This run uses the ASAP7 PDK with modified .lib files. The gates' delay, capacitance and power values were changed, so the results differ from those of the original ASAP7. The other PDK files (.lef, .gds, wire RC) are unchanged.

===== src/rtl/pipeline_pkg.sv =====
// Shared pipeline types and defaults: fetch FSM state encoding and
// the address/data widths and reset PC used by the fetch front end.
`default_nettype none

package pipeline_pkg;

  localparam int PIPE_ADDR_W = 32;
  localparam int PIPE_DATA_W = 32;
  localparam logic [PIPE_ADDR_W-1:0] PIPE_RESET_PC = '0;

  typedef enum logic [1:0] {
    BOOT  = 2'd0,
    FETCH = 2'd1,
    WAIT  = 2'd2,
    HOLD  = 2'd3
  } fetch_state_t;

endpackage

`default_nettype wire


===== src/rtl/fetch_hold_buf.sv =====
// Single-entry skid register that parks a fetched instruction and its PC
// while the IF/ID stage is stalled.
`default_nettype none

module fetch_hold_buf
  import pipeline_pkg::*;
#(
  parameter int ADDR_W = PIPE_ADDR_W,
  parameter int DATA_W = PIPE_DATA_W
) (
  input  logic              clk,
  input  logic              rst,
  input  logic              i_load,
  input  logic              i_clear,
  input  logic [DATA_W-1:0] i_instr,
  input  logic [ADDR_W-1:0] i_pc,
  output logic              o_valid,
  output logic [DATA_W-1:0] o_instr,
  output logic [ADDR_W-1:0] o_pc
);

  logic              r_valid;
  logic [DATA_W-1:0] r_instr;
  logic [ADDR_W-1:0] r_pc;

  // Load has priority so a same-cycle clear cannot lose a fresh capture.
  always_ff @(posedge clk or posedge rst) begin
    if (rst) begin
      r_valid <= 1'b0;
      r_instr <= '0;
      r_pc    <= '0;
    end else if (i_load) begin
      r_valid <= 1'b1;
      r_instr <= i_instr;
      r_pc    <= i_pc;
    end else if (i_clear) begin
      r_valid <= 1'b0;
    end
  end

  assign o_valid = r_valid;
  assign o_instr = r_instr;
  assign o_pc    = r_pc;

endmodule

`default_nettype wire


===== src/rtl/fetch_controller.sv =====
// Instruction-fetch sequencer: owns the fetch PC, runs the imem req/ready
// handshake, and applies stalls, branch/jump redirects and pipeline flushes.
`default_nettype none

module fetch_controller
  import pipeline_pkg::*;
#(
  parameter int                ADDR_W   = PIPE_ADDR_W,
  parameter int                DATA_W   = PIPE_DATA_W,
  parameter logic [ADDR_W-1:0] RESET_PC = ADDR_W'(PIPE_RESET_PC)
) (
  input  logic              clk,
  input  logic              rst,
  input  logic              stall,
  input  logic              branch_taken,
  input  logic [ADDR_W-1:0] branch_target,
  input  logic              jump,
  input  logic [ADDR_W-1:0] jump_target,
  output logic              imem_req,
  output logic [ADDR_W-1:0] imem_addr,
  input  logic              imem_ready,
  input  logic [DATA_W-1:0] imem_rdata,
  output logic              if_valid,
  output logic [DATA_W-1:0] if_instr,
  output logic [ADDR_W-1:0] if_pc,
  output logic              flush_if_id,
  output logic              flush_id_ex
);

  fetch_state_t      r_state;
  logic [ADDR_W-1:0] r_pc;
  logic              r_squash;
  logic [ADDR_W-1:0] r_pend_target;

  logic              w_redirect;
  logic [ADDR_W-1:0] w_target;
  logic [ADDR_W-1:0] w_pc_inc;
  logic              w_buf_load;
  logic              w_buf_clear;
  logic              w_buf_valid;
  logic [DATA_W-1:0] w_buf_instr;
  logic [ADDR_W-1:0] w_buf_pc;

  assign w_redirect  = branch_taken | jump;
  assign w_target    = branch_taken ? branch_target : jump_target;
  assign w_pc_inc    = r_pc + ADDR_W'(1);
  assign flush_if_id = w_redirect;
  assign flush_id_ex = branch_taken;
  assign imem_addr   = r_pc;

  fetch_hold_buf #(
    .ADDR_W (ADDR_W),
    .DATA_W (DATA_W)
  ) u_hold_buf (
    .clk     (clk),
    .rst     (rst),
    .i_load  (w_buf_load),
    .i_clear (w_buf_clear),
    .i_instr (imem_rdata),
    .i_pc    (r_pc),
    .o_valid (w_buf_valid),
    .o_instr (w_buf_instr),
    .o_pc    (w_buf_pc)
  );

  always_comb begin
    imem_req    = 1'b0;
    if_valid    = 1'b0;
    if_instr    = imem_rdata;
    if_pc       = r_pc;
    w_buf_load  = 1'b0;
    w_buf_clear = 1'b0;
    case (r_state)
      FETCH: begin
        imem_req = !stall;
        if_valid = !stall && imem_ready && !w_redirect;
      end
      WAIT: begin
        // Request stays up through stalls; a stalled return is parked.
        imem_req = 1'b1;
        if (imem_ready && !r_squash && !w_redirect) begin
          if_valid   = !stall;
          w_buf_load = stall;
        end
      end
      HOLD: begin
        if_instr = w_buf_instr;
        if_pc    = w_buf_pc;
        if (w_redirect) begin
          w_buf_clear = 1'b1;
        end else if (!stall) begin
          if_valid    = w_buf_valid;
          w_buf_clear = 1'b1;
        end
      end
      default: begin
        imem_req = 1'b0;
      end
    endcase
  end

  always_ff @(posedge clk or posedge rst) begin
    if (rst) begin
      r_state       <= BOOT;
      r_pc          <= RESET_PC;
      r_squash      <= 1'b0;
      r_pend_target <= '0;
    end else begin
      case (r_state)
        BOOT: r_state <= FETCH;
        FETCH: begin
          if (stall) begin
            if (w_redirect) r_pc <= w_target;
          end else if (imem_ready) begin
            r_pc <= w_redirect ? w_target : w_pc_inc;
          end else begin
            // Request issued but not returned: the word in flight is squashed
            // later if a redirect arrived alongside it.
            r_state       <= WAIT;
            r_squash      <= w_redirect;
            r_pend_target <= w_target;
          end
        end
        WAIT: begin
          if (!imem_ready) begin
            if (w_redirect) begin
              r_squash      <= 1'b1;
              r_pend_target <= w_target;
            end
          end else if (r_squash || w_redirect) begin
            r_pc     <= w_redirect ? w_target : r_pend_target;
            r_squash <= 1'b0;
            r_state  <= FETCH;
          end else begin
            r_pc    <= w_pc_inc;
            r_state <= stall ? HOLD : FETCH;
          end
        end
        HOLD: begin
          if (w_redirect) begin
            r_pc    <= w_target;
            r_state <= FETCH;
          end else if (!stall) begin
            r_state <= FETCH;
          end
        end
        default: r_state <= BOOT;
      endcase
    end
  end

endmodule

`default_nettype wire


===== config.mk =====
export PLATFORM = asap7
export DESIGN_NAME = fetch_controller
export DESIGN_NICKNAME = d
export VERILOG_FILES = /design/src/rtl/pipeline_pkg.sv /design/src/rtl/fetch_hold_buf.sv /design/src/rtl/fetch_controller.sv
export SDC_FILE = /design/constraint.sdc
export NUM_CORES = 1
export LEC_CHECK = 0
export BUFFER_PORTS_ARGS = -buffer_cell BUFx3_ASAP7_75t_R
export CORE_AREA = 0.5 0.5 15.4 19.3
export CORNER = WC
export CTS_BUF_LIST = BUFx16f_ASAP7_75t_R
export DETAILED_ROUTE_END_ITERATION = 12
export DIE_AREA = 0 0 15.9 19.8
export PLACE_DENSITY = 0.71
export SLEW_MARGIN = 20
export SYNTH_ARGS = -nofsm -noshare
export SYNTH_HDL_FRONTEND = slang
export SYNTH_SLANG_ARGS = --single-unit
export WC_NLDM_LIB_FILES = /design/modified/asap7sc7p5t_AO_RVT_SS_nldm_211120.lib /design/modified/asap7sc7p5t_INVBUF_RVT_SS_nldm_220122.lib /design/modified/asap7sc7p5t_OA_RVT_SS_nldm_211120.lib /design/modified/asap7sc7p5t_SIMPLE_RVT_SS_nldm_211120.lib /design/modified/asap7sc7p5t_SEQ_RVT_SS_nldm_220123.lib

===== constraint.sdc =====
# times in ps, capacitances in fF
create_clock -name clk -period 1352 [get_ports clk]
set_clock_uncertainty 10 [all_clocks]
set_input_delay 135.2 -clock clk [delete_from_list [all_inputs] [get_ports clk]]
set_output_delay 135.2 -clock clk [all_outputs]
set_load 2 [all_outputs]

===== asap7_excerpts/config.mk =====
# Excerpt of asap7/config.mk
# A value set with ?= is a default, which the design's own settings replace.
export DONT_USE_CELLS          = *x1p*_ASAP7* *xp*_ASAP7*
export DONT_USE_CELLS          += SDF* ICG*
export MIN_ROUTING_LAYER       ?= M2
export MIN_CLK_ROUTING_LAYER   ?= M4
export MAX_ROUTING_LAYER       ?= M7

===== asap7_excerpts/tech.lef =====
# Excerpt of asap7/lef/asap7_tech_1x_201209.lef
LAYER M2
  TYPE ROUTING ;
  DIRECTION HORIZONTAL ;
  WIDTH 0.018 ;
  PITCH 0.045 0.036 ;
END M2
LAYER M3
  TYPE ROUTING ;
  DIRECTION VERTICAL ;
  PITCH 0.036 ;
  WIDTH 0.018 ;
END M3
LAYER M4
  TYPE ROUTING ;
  DIRECTION HORIZONTAL ;
  PITCH 0.048 ;
  WIDTH 0.024 ;
END M4
LAYER M5
  TYPE ROUTING ;
  DIRECTION VERTICAL ;
  PITCH 0.048 ;
  WIDTH 0.024 ;
END M5
LAYER M6
  TYPE ROUTING ;
  DIRECTION HORIZONTAL ;
  PITCH 0.064 ;
  WIDTH 0.032 ;
END M6
LAYER M7
  TYPE ROUTING ;
  DIRECTION VERTICAL ;
  PITCH 0.064 ;
  WIDTH 0.032 ;
  TYPE ROUTING ;
  DIRECTION VERTICAL ;
END M7
# Excerpt of asap7/lef/asap7sc7p5t_28_R_1x_220121a.lef
SITE asap7sc7p5t
  CLASS CORE ;
  SIZE 0.054 BY 0.270 ;
END asap7sc7p5t

===== asap7_excerpts/setRC.tcl =====
# Excerpt of asap7/setRC.tcl
# kohm/um and fF/um, for estimates until the routed wires are extracted.
set_layer_rc -layer M2 -resistance 4.62311E-02 -capacitance 1.84542E-01
set_layer_rc -layer M3 -resistance 3.63251E-02 -capacitance 1.53955E-01
set_layer_rc -layer M4 -resistance 2.03083E-02 -capacitance 1.89434E-01
set_layer_rc -layer M5 -resistance 1.93005E-02 -capacitance 1.71593E-01
set_layer_rc -layer M6 -resistance 1.18619E-02 -capacitance 1.76146E-01
set_layer_rc -layer M7 -resistance 1.25311E-02 -capacitance 1.47030E-01
set_wire_rc -signal -resistance 3.23151E-02 -capacitance 1.73323E-01
set_wire_rc -clock -resistance 5.13971E-02 -capacitance 1.44549E-01

===== asap7_excerpts/modified/cells.lib =====
/* modified .lib (not the original values) */
/* An excerpt, not the whole library; the values are the modified ones that the flow read. Cells:
   for some kinds of gate, the type with the most instances after synthesis. Some cells of the worst
   setup path after layout are included. Delay tables are given for some arcs of that path, cut to
   the rows and columns near its slews and loads. Further tables are examples, with their first few
   index points only. All files have the units and conditions of the first. Other cells, attributes
   and tables are omitted. */
/* /design/modified/asap7sc7p5t_AO_RVT_SS_nldm_211120.lib (modified) */
library (asap7sc7p5t_AO_RVT_SS_nldm_211120) {
  delay_model : table_lookup;
  capacitive_load_unit (1,ff);
  leakage_power_unit : "1pW";
  time_unit : "1ps";
  voltage_unit : "1V";
  nom_voltage : 0.63;
  lu_table_template (delay_template_7x7_x1) {
    variable_1 : input_net_transition;
    variable_2 : total_output_net_capacitance;
  }
  cell (AO21x1_ASAP7_75t_R) {
    area : 0.08748;
    leakage_power () {
      value : 1148.81;
    }
    pin (Y) {
      direction : output;
      function : "(A1 * A2) + (B)";
      timing () {
        related_pin : "A1";
        timing_sense : positive_unate;
        timing_type : combinational;
        cell_rise (delay_template_7x7_x1) {
          index_1 ("5, 10");
          index_2 ("0.72, 1.44");
          values ( \
            "38.0221, 46.113", \
            "39.9678, 48.0635" \
          );
        }
      }
    }
    pin (A1) {
      direction : input;
      capacitance : 0.679148;
    }
    pin (A2) {
      direction : input;
      capacitance : 0.697293;
    }
    pin (B) {
      direction : input;
      capacitance : 0.698466;
    }
  }
}
/* /design/modified/asap7sc7p5t_INVBUF_RVT_SS_nldm_220122.lib (modified) */
library (asap7sc7p5t_INVBUF_RVT_SS_nldm_211120) {
  lu_table_template (delay_template_7x7_x1) {
    variable_1 : input_net_transition;
    variable_2 : total_output_net_capacitance;
  }
  cell (BUFx2_ASAP7_75t_R) {
    area : 0.0729;
    leakage_power () {
      value : 2338.52;
    }
    pin (Y) {
      direction : output;
      function : "A";
      timing () {
        related_pin : "A";
        timing_sense : positive_unate;
        timing_type : combinational;
        cell_fall (delay_template_7x7_x1) {
          index_1 ("40, 80, 160, 320");
          index_2 ("5.76, 11.52, 23.04");
          values ( \
            "56.1903, 71.5465, 101.57", \
            "68.7182, 84.3196, 114.305", \
            "85.2702, 101.273, 131.453", \
            "106.759, 123.314, 153.609" \
          );
        }
      }
    }
    pin (A) {
      direction : input;
      capacitance : 0.66858;
    }
  }
  cell (INVx1_ASAP7_75t_R) {
    area : 0.04374;
    leakage_power () {
      value : 756.659;
    }
    pin (Y) {
      direction : output;
      function : "!A";
      timing () {
        related_pin : "A";
        timing_sense : negative_unate;
        timing_type : combinational;
        cell_rise (delay_template_7x7_x1) {
          index_1 ("5, 10");
          index_2 ("0.72, 1.44");
          values ( \
            "17.2887, 25.4445", \
            "20.3676, 28.5797" \
          );
        }
      }
    }
    pin (A) {
      direction : input;
      capacitance : 0.607704;
    }
  }
}
/* /design/modified/asap7sc7p5t_OA_RVT_SS_nldm_211120.lib (modified) */
library (asap7sc7p5t_OA_RVT_SS_nldm_211120) {
  lu_table_template (delay_template_7x7_x1) {
    variable_1 : input_net_transition;
    variable_2 : total_output_net_capacitance;
  }
  power_lut_template (power_template_7x7_x1) {
    variable_1 : input_transition_time;
    variable_2 : total_output_net_capacitance;
  }
  cell (OA21x2_ASAP7_75t_R) {
    area : 0.10206;
    leakage_power () {
      value : 2146.28;
    }
    pin (Y) {
      direction : output;
      function : "(A1 * B) + (A2 * B)";
      internal_power () {
        related_pin : "B";
        when : "(!A1 * A2)";
        rise_power (power_template_7x7_x1) {
          index_1 ("5, 10, 20");
          index_2 ("1.44, 2.88");
          values ( \
            "0.139031, 0.145138", \
            "0.137085, 0.142978", \
            "0.1338, 0.139136" \
          );
        }
      }
    }
    pin (A1) {
      direction : input;
      capacitance : 0.707947;
    }
    pin (A2) {
      direction : input;
      capacitance : 0.749235;
    }
    pin (B) {
      direction : input;
      capacitance : 0.733619;
    }
  }
  cell (OAI21x1_ASAP7_75t_R) {
    area : 0.11664;
    pin (Y) {
      direction : output;
      function : "(!A1 * !A2) + (!B)";
      timing () {
        related_pin : "A2";
        timing_sense : negative_unate;
        timing_type : combinational;
        cell_rise (delay_template_7x7_x1) {
          index_1 ("40, 80");
          index_2 ("0.72, 1.44");
          values ( \
            "44.1907, 54.2767", \
            "54.7657, 67.4868" \
          );
        }
      }
    }
    pin (A1) {
      direction : input;
      capacitance : 1.41897;
    }
    pin (A2) {
      direction : input;
      capacitance : 1.20663;
    }
    pin (B) {
      direction : input;
      capacitance : 1.61123;
    }
  }
}
/* /design/modified/asap7sc7p5t_SIMPLE_RVT_SS_nldm_211120.lib (modified) */
library (asap7sc7p5t_SIMPLE_RVT_SS_nldm_211120) {
  lu_table_template (delay_template_7x7_x1) {
    variable_1 : input_net_transition;
    variable_2 : total_output_net_capacitance;
  }
  power_lut_template (power_template_7x7_x1) {
    variable_1 : input_transition_time;
    variable_2 : total_output_net_capacitance;
  }
  cell (AND2x2_ASAP7_75t_R) {
    area : 0.08748;
    leakage_power () {
      value : 3410.27;
    }
    pin (Y) {
      direction : output;
      function : "(A * B)";
      timing () {
        related_pin : "A";
        timing_sense : positive_unate;
        timing_type : combinational;
        cell_rise (delay_template_7x7_x1) {
          index_1 ("5, 10");
          index_2 ("1.44, 2.88");
          values ( \
            "38.2477, 45.9167", \
            "40.1751, 47.8404" \
          );
        }
      }
    }
    pin (A) {
      direction : input;
      capacitance : 0.451971;
    }
    pin (B) {
      direction : input;
      capacitance : 0.495292;
    }
  }
  cell (NAND2x1_ASAP7_75t_R) {
    area : 0.08748;
    leakage_power () {
      value : 979.104;
    }
    pin (Y) {
      direction : output;
      function : "(!A) + (!B)";
      timing () {
        related_pin : "A";
        timing_sense : negative_unate;
        timing_type : combinational;
        cell_rise (delay_template_7x7_x1) {
          index_1 ("5, 10, 20");
          index_2 ("0.72, 1.44, 2.88");
          values ( \
            "26.7203, 35.1929, 51.7812", \
            "29.6553, 38.2007, 54.8578", \
            "35.9703, 44.4638, 61.1215" \
          );
        }
      }
      internal_power () {
        related_pin : "B";
        rise_power (power_template_7x7_x1) {
          index_1 ("5, 10, 20");
          index_2 ("0.72, 1.44");
          values ( \
            "0.0913521, 0.0942094", \
            "0.0876002, 0.091178", \
            "0.0846868, 0.0866167" \
          );
        }
      }
    }
    pin (A) {
      direction : input;
      capacitance : 1.27636;
    }
    pin (B) {
      direction : input;
      capacitance : 1.27573;
    }
  }
  cell (NOR2x1_ASAP7_75t_R) {
    area : 0.08748;
    leakage_power () {
      value : 1122.6;
    }
    pin (Y) {
      direction : output;
      function : "(!A * !B)";
      timing () {
        related_pin : "A";
        timing_sense : negative_unate;
        timing_type : combinational;
        cell_rise (delay_template_7x7_x1) {
          index_1 ("5, 10, 20");
          index_2 ("0.72, 1.44");
          values ( \
            "29.005, 38.6772", \
            "32.3997, 42.1437", \
            "38.2766, 48.0933" \
          );
        }
      }
    }
    pin (A) {
      direction : input;
      capacitance : 0.996617;
    }
    pin (B) {
      direction : input;
      capacitance : 1.01299;
    }
  }
  cell (OR3x1_ASAP7_75t_R) {
    area : 0.08748;
    leakage_power () {
      value : 1069.55;
    }
    pin (Y) {
      direction : output;
      function : "(A) + (B) + (C)";
    }
    pin (A) {
      direction : input;
      capacitance : 0.680982;
    }
    pin (B) {
      direction : input;
      capacitance : 0.63352;
    }
    pin (C) {
      direction : input;
      capacitance : 0.634166;
    }
  }
  cell (OR4x1_ASAP7_75t_R) {
    area : 0.10206;
    pin (Y) {
      direction : output;
      function : "(A) + (B) + (C) + (D)";
      timing () {
        related_pin : "C";
        timing_sense : positive_unate;
        timing_type : combinational;
        cell_fall (delay_template_7x7_x1) {
          index_1 ("80, 160");
          index_2 ("1.44, 2.88, 5.76, 11.52");
          values ( \
            "112.455, 127.707, 152.953, 197.411", \
            "126.238, 142.294, 168.372, 213.788" \
          );
        }
      }
      timing () {
        related_pin : "D";
        timing_sense : positive_unate;
        timing_type : combinational;
        cell_fall (delay_template_7x7_x1) {
          index_1 ("40, 80");
          index_2 ("0.72, 1.44, 2.88");
          values ( \
            "94.3377, 103.826, 118.956", \
            "102.561, 112.17, 127.356" \
          );
        }
      }
    }
    pin (A) {
      direction : input;
      capacitance : 0.686945;
    }
    pin (B) {
      direction : input;
      capacitance : 0.632251;
    }
    pin (C) {
      direction : input;
      capacitance : 0.627258;
    }
    pin (D) {
      direction : input;
      capacitance : 0.650933;
    }
  }
  cell (TIEHIx1_ASAP7_75t_R) {
    area : 0.04374;
    leakage_power () {
      value : 1.23009;
    }
    pin (H) {
      direction : output;
      function : "1";
    }
  }
  cell (XNOR2x2_ASAP7_75t_R) {
    area : 0.16038;
    leakage_power () {
      value : 2623.97;
    }
    pin (Y) {
      direction : output;
      function : "(A * B) + (!A * !B)";
      timing () {
        related_pin : "A";
        timing_sense : positive_unate;
        timing_type : combinational;
        when : "B";
        cell_rise (delay_template_7x7_x1) {
          index_1 ("5, 10, 20");
          index_2 ("1.44, 2.88");
          values ( \
            "45.1163, 53.4425", \
            "46.9886, 55.3178", \
            "50.6789, 58.9928" \
          );
        }
      }
    }
    pin (A) {
      direction : input;
      capacitance : 0.938279;
    }
    pin (B) {
      direction : input;
      capacitance : 0.893143;
    }
  }
}
/* /design/modified/asap7sc7p5t_SEQ_RVT_SS_nldm_220123.lib (modified) */
library (asap7sc7p5t_SEQ_RVT_SS_nldm_220123) {
  lu_table_template (delay_template_7x7) {
    variable_1 : input_net_transition;
    variable_2 : total_output_net_capacitance;
  }
  power_lut_template (passive_power_template_7x1) {
    variable_1 : input_transition_time;
  }
  cell (DFFASRHQNx1_ASAP7_75t_R) {
    area : 0.37908;
    leakage_power () {
      value : 5606.15;
    }
    pin (QN) {
      direction : output;
      function : "IQN";
      timing () {
        related_pin : "CLK";
        timing_sense : non_unate;
        timing_type : rising_edge;
        cell_fall (delay_template_7x7) {
          index_1 ("10, 20, 40");
          index_2 ("2.88, 5.76, 11.52");
          values ( \
            "178.718, 213.423, 268.69", \
            "184.942, 219.663, 274.895", \
            "196.626, 231.324, 286.616" \
          );
        }
      }
    }
    pin (CLK) {
      direction : input;
      capacitance : 0.47304;
      internal_power () {
        when : "(!D * !RESETN * !SETN * !QN)";
        rise_power (passive_power_template_7x1) {
          index_1 ("5, 10, 20");
          values ( \
            "0.169814, 0.168557, 0.166565" \
          );
        }
      }
    }
    pin (D) {
      direction : input;
      capacitance : 0.575314;
    }
    pin (RESETN) {
      direction : input;
      capacitance : 0.767387;
    }
    pin (SETN) {
      direction : input;
      capacitance : 1.11879;
    }
    ff (IQN,IQNN) {
      clear : "!SETN";
      clocked_on : "CLK";
      next_state : "!D";
      preset : "!RESETN";
    }
  }
}

Results with the modified .lib:
Word-level counts from Yosys, hierarchy flattened
Index checks and enable logic that the tools add are counted.
Word-level totals
  output and inout port bits: 100
  input port bits: 102
  flip-flop bits (word level): 132
  word-level logic and storage cells: 77
Cells by class
  muxes and demuxes: 41
  equality and inequality tests: 11
  bitwise operators: 1
  reduce and logical (&&, ||, !) cells: 16
  add/subtract/negate cells: 1
Operators with widths (count)
  32-bit 2-to-1 mux: 13
  32-bit case mux with 3 select lines: 1
  32-bit case mux with 2 select lines: 1
  32-bit by 1-bit adder with 32-bit output, second input constant: 1
  1-bit 2-to-1 mux: 15
  2-bit 2-to-1 mux: 7
  3-bit != test, second input constant: 4
  2-bit != test, second input constant: 4
  2-bit case mux with 4 select lines: 1
  4-bit AND reduction: 2
  5-bit AND reduction: 1
  2-bit == test, second input constant: 2
  1-bit logical AND: 4
  1-bit case mux with 2 select lines: 2
  2-bit nonzero test: 2
  1-bit logical NOT: 3
  1-bit case mux with 3 select lines: 1
  3-bit AND reduction: 1
  3-bit nonzero test: 1
  2-bit by 1-bit == test with 1-bit output, second input constant: 1
  2-bit logical NOT: 1
  1-bit logical OR: 1
  1-bit OR: 1

Logic depth before layout (Yosys ltp)
  depth after elaboration: 6
  gate-level depth with buffers: 10
  depth with buffers taken out: 7

By module
A second synthesis with hierarchy kept.
Second synthesis, totals
  cells, all modules: 1097
  area total of the unflattened synthesis: 137.781 um^2
Modules (own cells, without submodules)
  fetch_controller: times used 1, sequential area each 25.398 um^2, area each 95.047 um^2, cells each 821
  fetch_hold_buf: times used 1, sequential area each 24.640 um^2, area each 42.734 um^2, cells each 276

Least setup slack after synthesis
Ideal clock, no wire load.
  path type: register to register
  start point: register r_pc[1], in the netlist imem_addr[1]
  end point: register r_pc[21], in the netlist imem_addr[21]
  buffers on the path: 3
  path slack: 326.3 ps
  library setup time: 78.1 ps
  arrival time: 937.5 ps
  required time: 1263.9 ps
  period minus slack after synthesis: 1025.7 ps
  stages on the path, launching flop included: 10
  cell sequence: DFFASRHQNx1 -> OR4x1 -> BUFx3 -> OR5x1 -> BUFx3 -> OR4x1 -> BUFx6f -> OR4x1 -> OA211x2 -> OAI21x1
On the way
  word-level cells in the longest chain between the ends: 5
  elaborated cells between the ends (all ways): 7
  classes of those cells: 1 x add/sub; 6 x mux
RTL lines
  from (decl): line fetch_controller.sv:31  | logic [ADDR_W-1:0] r_pc;
  from (signal assigned): line fetch_controller.sv:113  | if (w_redirect) r_pc <= w_target;
  from (signal assigned): line fetch_controller.sv:115  | r_pc <= w_redirect ? w_target : w_pc_inc;
  from (signal assigned): line fetch_controller.sv:131  | r_pc <= w_redirect ? w_target : r_pend_target;
  32-bit by 1-bit adder with 32-bit output (*): line fetch_controller.sv:46  | assign w_pc_inc = r_pc + ADDR_W'(1);
  32-bit 2-to-1 mux: line fetch_controller.sv:115
  32-bit 2-to-1 mux: line fetch_controller.sv:114  | end else if (imem_ready) begin
  32-bit 2-to-1 mux: line fetch_controller.sv:112  | if (stall) begin
  32-bit case mux with 3 select lines (*): line fetch_controller.sv:109  | case (r_state)
Every way passes the cells marked *; elsewhere a longest branch is shown, timed or not. The select of a mux whose other input is x is not followed.
A chain may end at the register's enable or synchronous reset.

Worst setup path after layout
Ends and elaborated chain as after synthesis.

Cells and area after synthesis, for the excerpt's cell types
Cells by type
  NAND2x1: count 158, total area 13.822 um^2
  OA21x2: count 153, total area 15.615 um^2
  DFFASRHQNx1: count 132, total area 50.039 um^2
  AO21x1: count 104, total area 9.098 um^2
  BUFx2: count 70, total area 5.103 um^2
  NOR2x1: count 46, total area 4.024 um^2
  INVx1: count 45, total area 1.968 um^2
  AND2x2: count 42, total area 3.674 um^2
  OR3x1: count 27, total area 2.362 um^2
  OR4x1: count 25, total area 2.552 um^2
  OAI21x1: count 22, total area 2.566 um^2
  XNOR2x2: count 2, total area 0.321 um^2
  TIEHIx1: count 1, total area 0.044 um^2
  types not in the excerpt (18): count 97, total area 11.985 um^2
  all cells: count 924, total area 123.172 um^2

Cell delays on the worst setup path of the routed design
With extracted wires. A load is pins plus wire; the timer also models wire resistance, so a delay can differ from the table's value at that load.
Launch
  path type: register to register
  launch clock arrival: 99.5 ps
Arcs
  DFFASRHQNx1: pins CLK -> QN, transitions rise -> fall, input wire delay 0.0 ps, input slew 18.6 ps, output load 5.40 fF, cell delay 214.1 ps
  OR4x1: pins B -> Y, transitions fall -> fall, input wire delay 0.3 ps, input slew 145.4 ps, output load 1.44 fF, cell delay 125.9 ps
  OR5x1: pins E -> Y, transitions fall -> fall, input wire delay 0.1 ps, input slew 49.2 ps, output load 7.79 fF, cell delay 186.9 ps
  OR4x1: pins C -> Y, transitions fall -> fall, input wire delay 2.3 ps, input slew 155.9 ps, output load 4.40 fF, cell delay 155.0 ps
  BUFx2: pins A -> Y, transitions fall -> fall, input wire delay 0.1 ps, input slew 97.4 ps, output load 8.15 fF, cell delay 78.2 ps
  OR4x1: pins D -> Y, transitions fall -> fall, input wire delay 1.2 ps, input slew 55.8 ps, output load 0.57 fF, cell delay 95.6 ps
  OA211x2: pins B -> Y, transitions fall -> fall, input wire delay 0.0 ps, input slew 35.3 ps, output load 1.28 fF, cell delay 119.5 ps
  OAI21x1: pins A2 -> Y, transitions fall -> rise, input wire delay 0.1 ps, input slew 46.3 ps, output load 0.69 fF, cell delay 45.4 ps
At the end point
  arrival time: 1124.5 ps
  required time: 1358.4 ps
  path slack: 233.9 ps

Results with the modified .lib:
==> flow_summary.json <==
{
  "grt-ovfl-total": 0,
  "synth_top_cell_by_area": "DFFASRHQNx1",
  "postCtsSetupBuffers": 0,
  "avgSynthCellArea_um2": 0.133,
  "power_mw": 0.356,
  "ir_drop_v": 0.00133,
  "drive_gt1_frac": 0.402,
  "postSynthCellCount": 924,
  "vias": 9790,
  "die-area_um2": 315,
  "cts_buffer_depth": 2,
  "post_drt_wl_per_cell_um": 1.98,
  "p_per_area_nw_per_um2": 2280,
  "cts_root_buf": "BUFx16f",
  "synthTopCellsByArea": "DFFASRHQNx1 (41%), OA21x2 (13%), NAND2x1 (11%), AO21x1 (7.4%), BUFx2 (4.1%)",
  "firstDrtPassIters": 4,
  "synth_area_um2": 123,
  "finalCritPeriodShare": 0.827,
  "outcome": "finished, final reports clean",
  "hold_buffers": 0,
  "critPathKind": "register to register",
  "finalSetupTns_ps": 0,
  "dieHeight_um": 19.8,
  "area_delta_synth_final_pct": 27.1,
  "initial_core_util": 0.445,
  "min_path_type": "primary input to async pin",
  "io-pin-count": 202,
  "ys_async_sr_fraction": 1.00,
  "rsz0062_at_grt": "no",
  "via_per_inst": 7.07,
  "die-width_um": 15.9,
  "cts_num_sinks": 132,
  "cts_resized": 0,
  "ys_ff_latch": 132,
  "drv_slew": 0,
  "drt_iter0_drc": 278,
  "io_buffers": 201,
  "relSlewSlack": 0.267,
  "clk_latency_ps": 101,
  "nNetsFinal": 1336,
  "ant_nets": 0,
  "core-area_um2": 277,
  "fmax_mhz": 894,
  "tritoncts": "done",
  "place_congestion": 0.567,
  "grt_util_all_layers": 0.108,
  "ys_seq_area_frac": 0.406,
  "ys_warn_count": 1,
  "critPathMaxFanout": 9,
  "tightestPinTransition_ps": 235,
  "r2r_start": "imem_addr[1]",
  "cts_buffers": 17,
  "cp.required_ps": 1358,
  "period_minus_slack_ps": 1118,
  "arrival_ps": 1124,
  "grt_first_pass_wirelength_um": 4370,
  "cts_max_level": 4,
  "grt_max_degree": 129,
  "synth_flop_cell": "DFFASRHQNx1",
  "cts.reportedPaths.clkPinSlew_ps": 19,
  "routed_wl_um": 2740,
  "synth_top_area_share": 0.406,
  "synth_cell_type_count": 31,
  "setup_violations": 0,
  "power.leakage_nw": 1890,
  "num_rows": 69,
  "crit_path_end_kind": "register",
  "crit_path_start_kind": "register",
  "grt_pass1_vias": 8780,
  "drc": 0,
  "regToRegSetupSlack_ps": 234,
  "drv_cap": 0,
  "hpwl_um": 1980,
  "n_antenna_cell": 0,
  "startpoint": "imem_addr[1]",
  "finalHoldViolCount": 0
}
-- routing by layer --
layer  global-route usage  vias up  wire (um)  share of wire
M7                      0        -          0              0
M6                      0        0          0              0
M5                 0.0272        0         72          0.026
M4                 0.0221      104        303           0.11
M3                  0.206      682       1310           0.48
M2                  0.275     5324       1050           0.38
M1                      -     3680          -              -
-- worst max-delay path, stage by stage (launching register included) --
cell and delay (ps):
DFFASRHQNx1 214, OR4x1 126, OR5x1 187, OR4x1 155, BUFx2 78, OR4x1 96, OA211x2 119, OAI21x1 45
-- cell usage in the layout (no fill, tap or decap), types with 14 or more instances in the layout --
cell type,synthesis,layout
AND2x2,42,42
AO21x1,104,101
AOI21x1,14,14
BUFx16f,0,18
BUFx2,70,19
BUFx3,3,206
DFFASRHQNx1,132,132
INVx1,45,42
NAND2x1,158,158
NOR2x1,46,46
OA211x2,20,20
OA21x2,153,153
OAI21x1,22,22
OR3x1,27,27
OR4x1,25,25
TIEHIx1,1,132
-- power by group --
part	leakage (nW)	switching (mW)	internal, mW
Combinational	1210	0.0776	0.0604
Clock	172	0.0501	0.0557
Sequential	508	0.0246	0.0863
Total	1890	0.152	0.202
-- Yosys cell counts, types with 5 or more instances --
cell type and count:
INVx1 45, OAI22x1 13, AO22x1 5, OA21x2 153, NOR2x1 46, OR3x1 27
OA211x2 20, OR4x1 25, OR5x1 7, AND2x2 42, OAI21x1 22, AO21x1 104
OR2x2 6, BUFx2 70, AOI21x1 14, AND3x1 5, AO221x1 5, NAND2x1 158
DFFASRHQNx1 132
-- sequential cells by signal, indices dropped and copies added, names as in the netlist --
name,cells
u_hold_buf.o_pc,32
r_state,2
r_pend_target,32
u_hold_buf.o_valid,1
r_squash,1
u_hold_buf.o_instr,32
imem_addr,32
-- area by class of cell --
class,count,area (um^2)
clock buffer,17,5.45
clock inverter,15,1.53
timing repair buffer,235,22.1
tie,132,5.77
tap,138,4.02
sequential,132,50.0
inverter,45,2.11
multi-input combinational,671,65.5
fill,1512,120
-- stage by stage --
stage	hold WS [ps]	utilization	std cells	worst slack, ps	instance area [um^2]
2_1_floorplan	143	-	1055	326	129
3_3_place_gp	168	0.533	1346	256	148
3_5_place_dp	169	0.533	1346	248	148
4_1_cts	60.9	0.559	1378	203	155
5_1_grt	18.7	0.566	1385	217	157
6_report	23.0	0.566	1385	234	157
-- kinds of logic after synthesis --
logic type,Yosys count,synth area share
xor+xnor,2,0.00260
buf+inv,120,0.0619
compound gates,350,0.297
flops,132,0.406
other cells,1,0.000355
simple gates,319,0.232
-- path summary, 6_finish.rpt --
kind,to,depth (start not counted)
min in group clk,r_state[0],2
min reg2reg,imem_addr[31],1
min,u_hold_buf.o_instr[31],2
max,imem_addr[21],7
max in group asynchronous,r_pend_target[6],4
max reg2reg,imem_addr[21],7
Note: power is estimated with default switching activity, not from simulation.
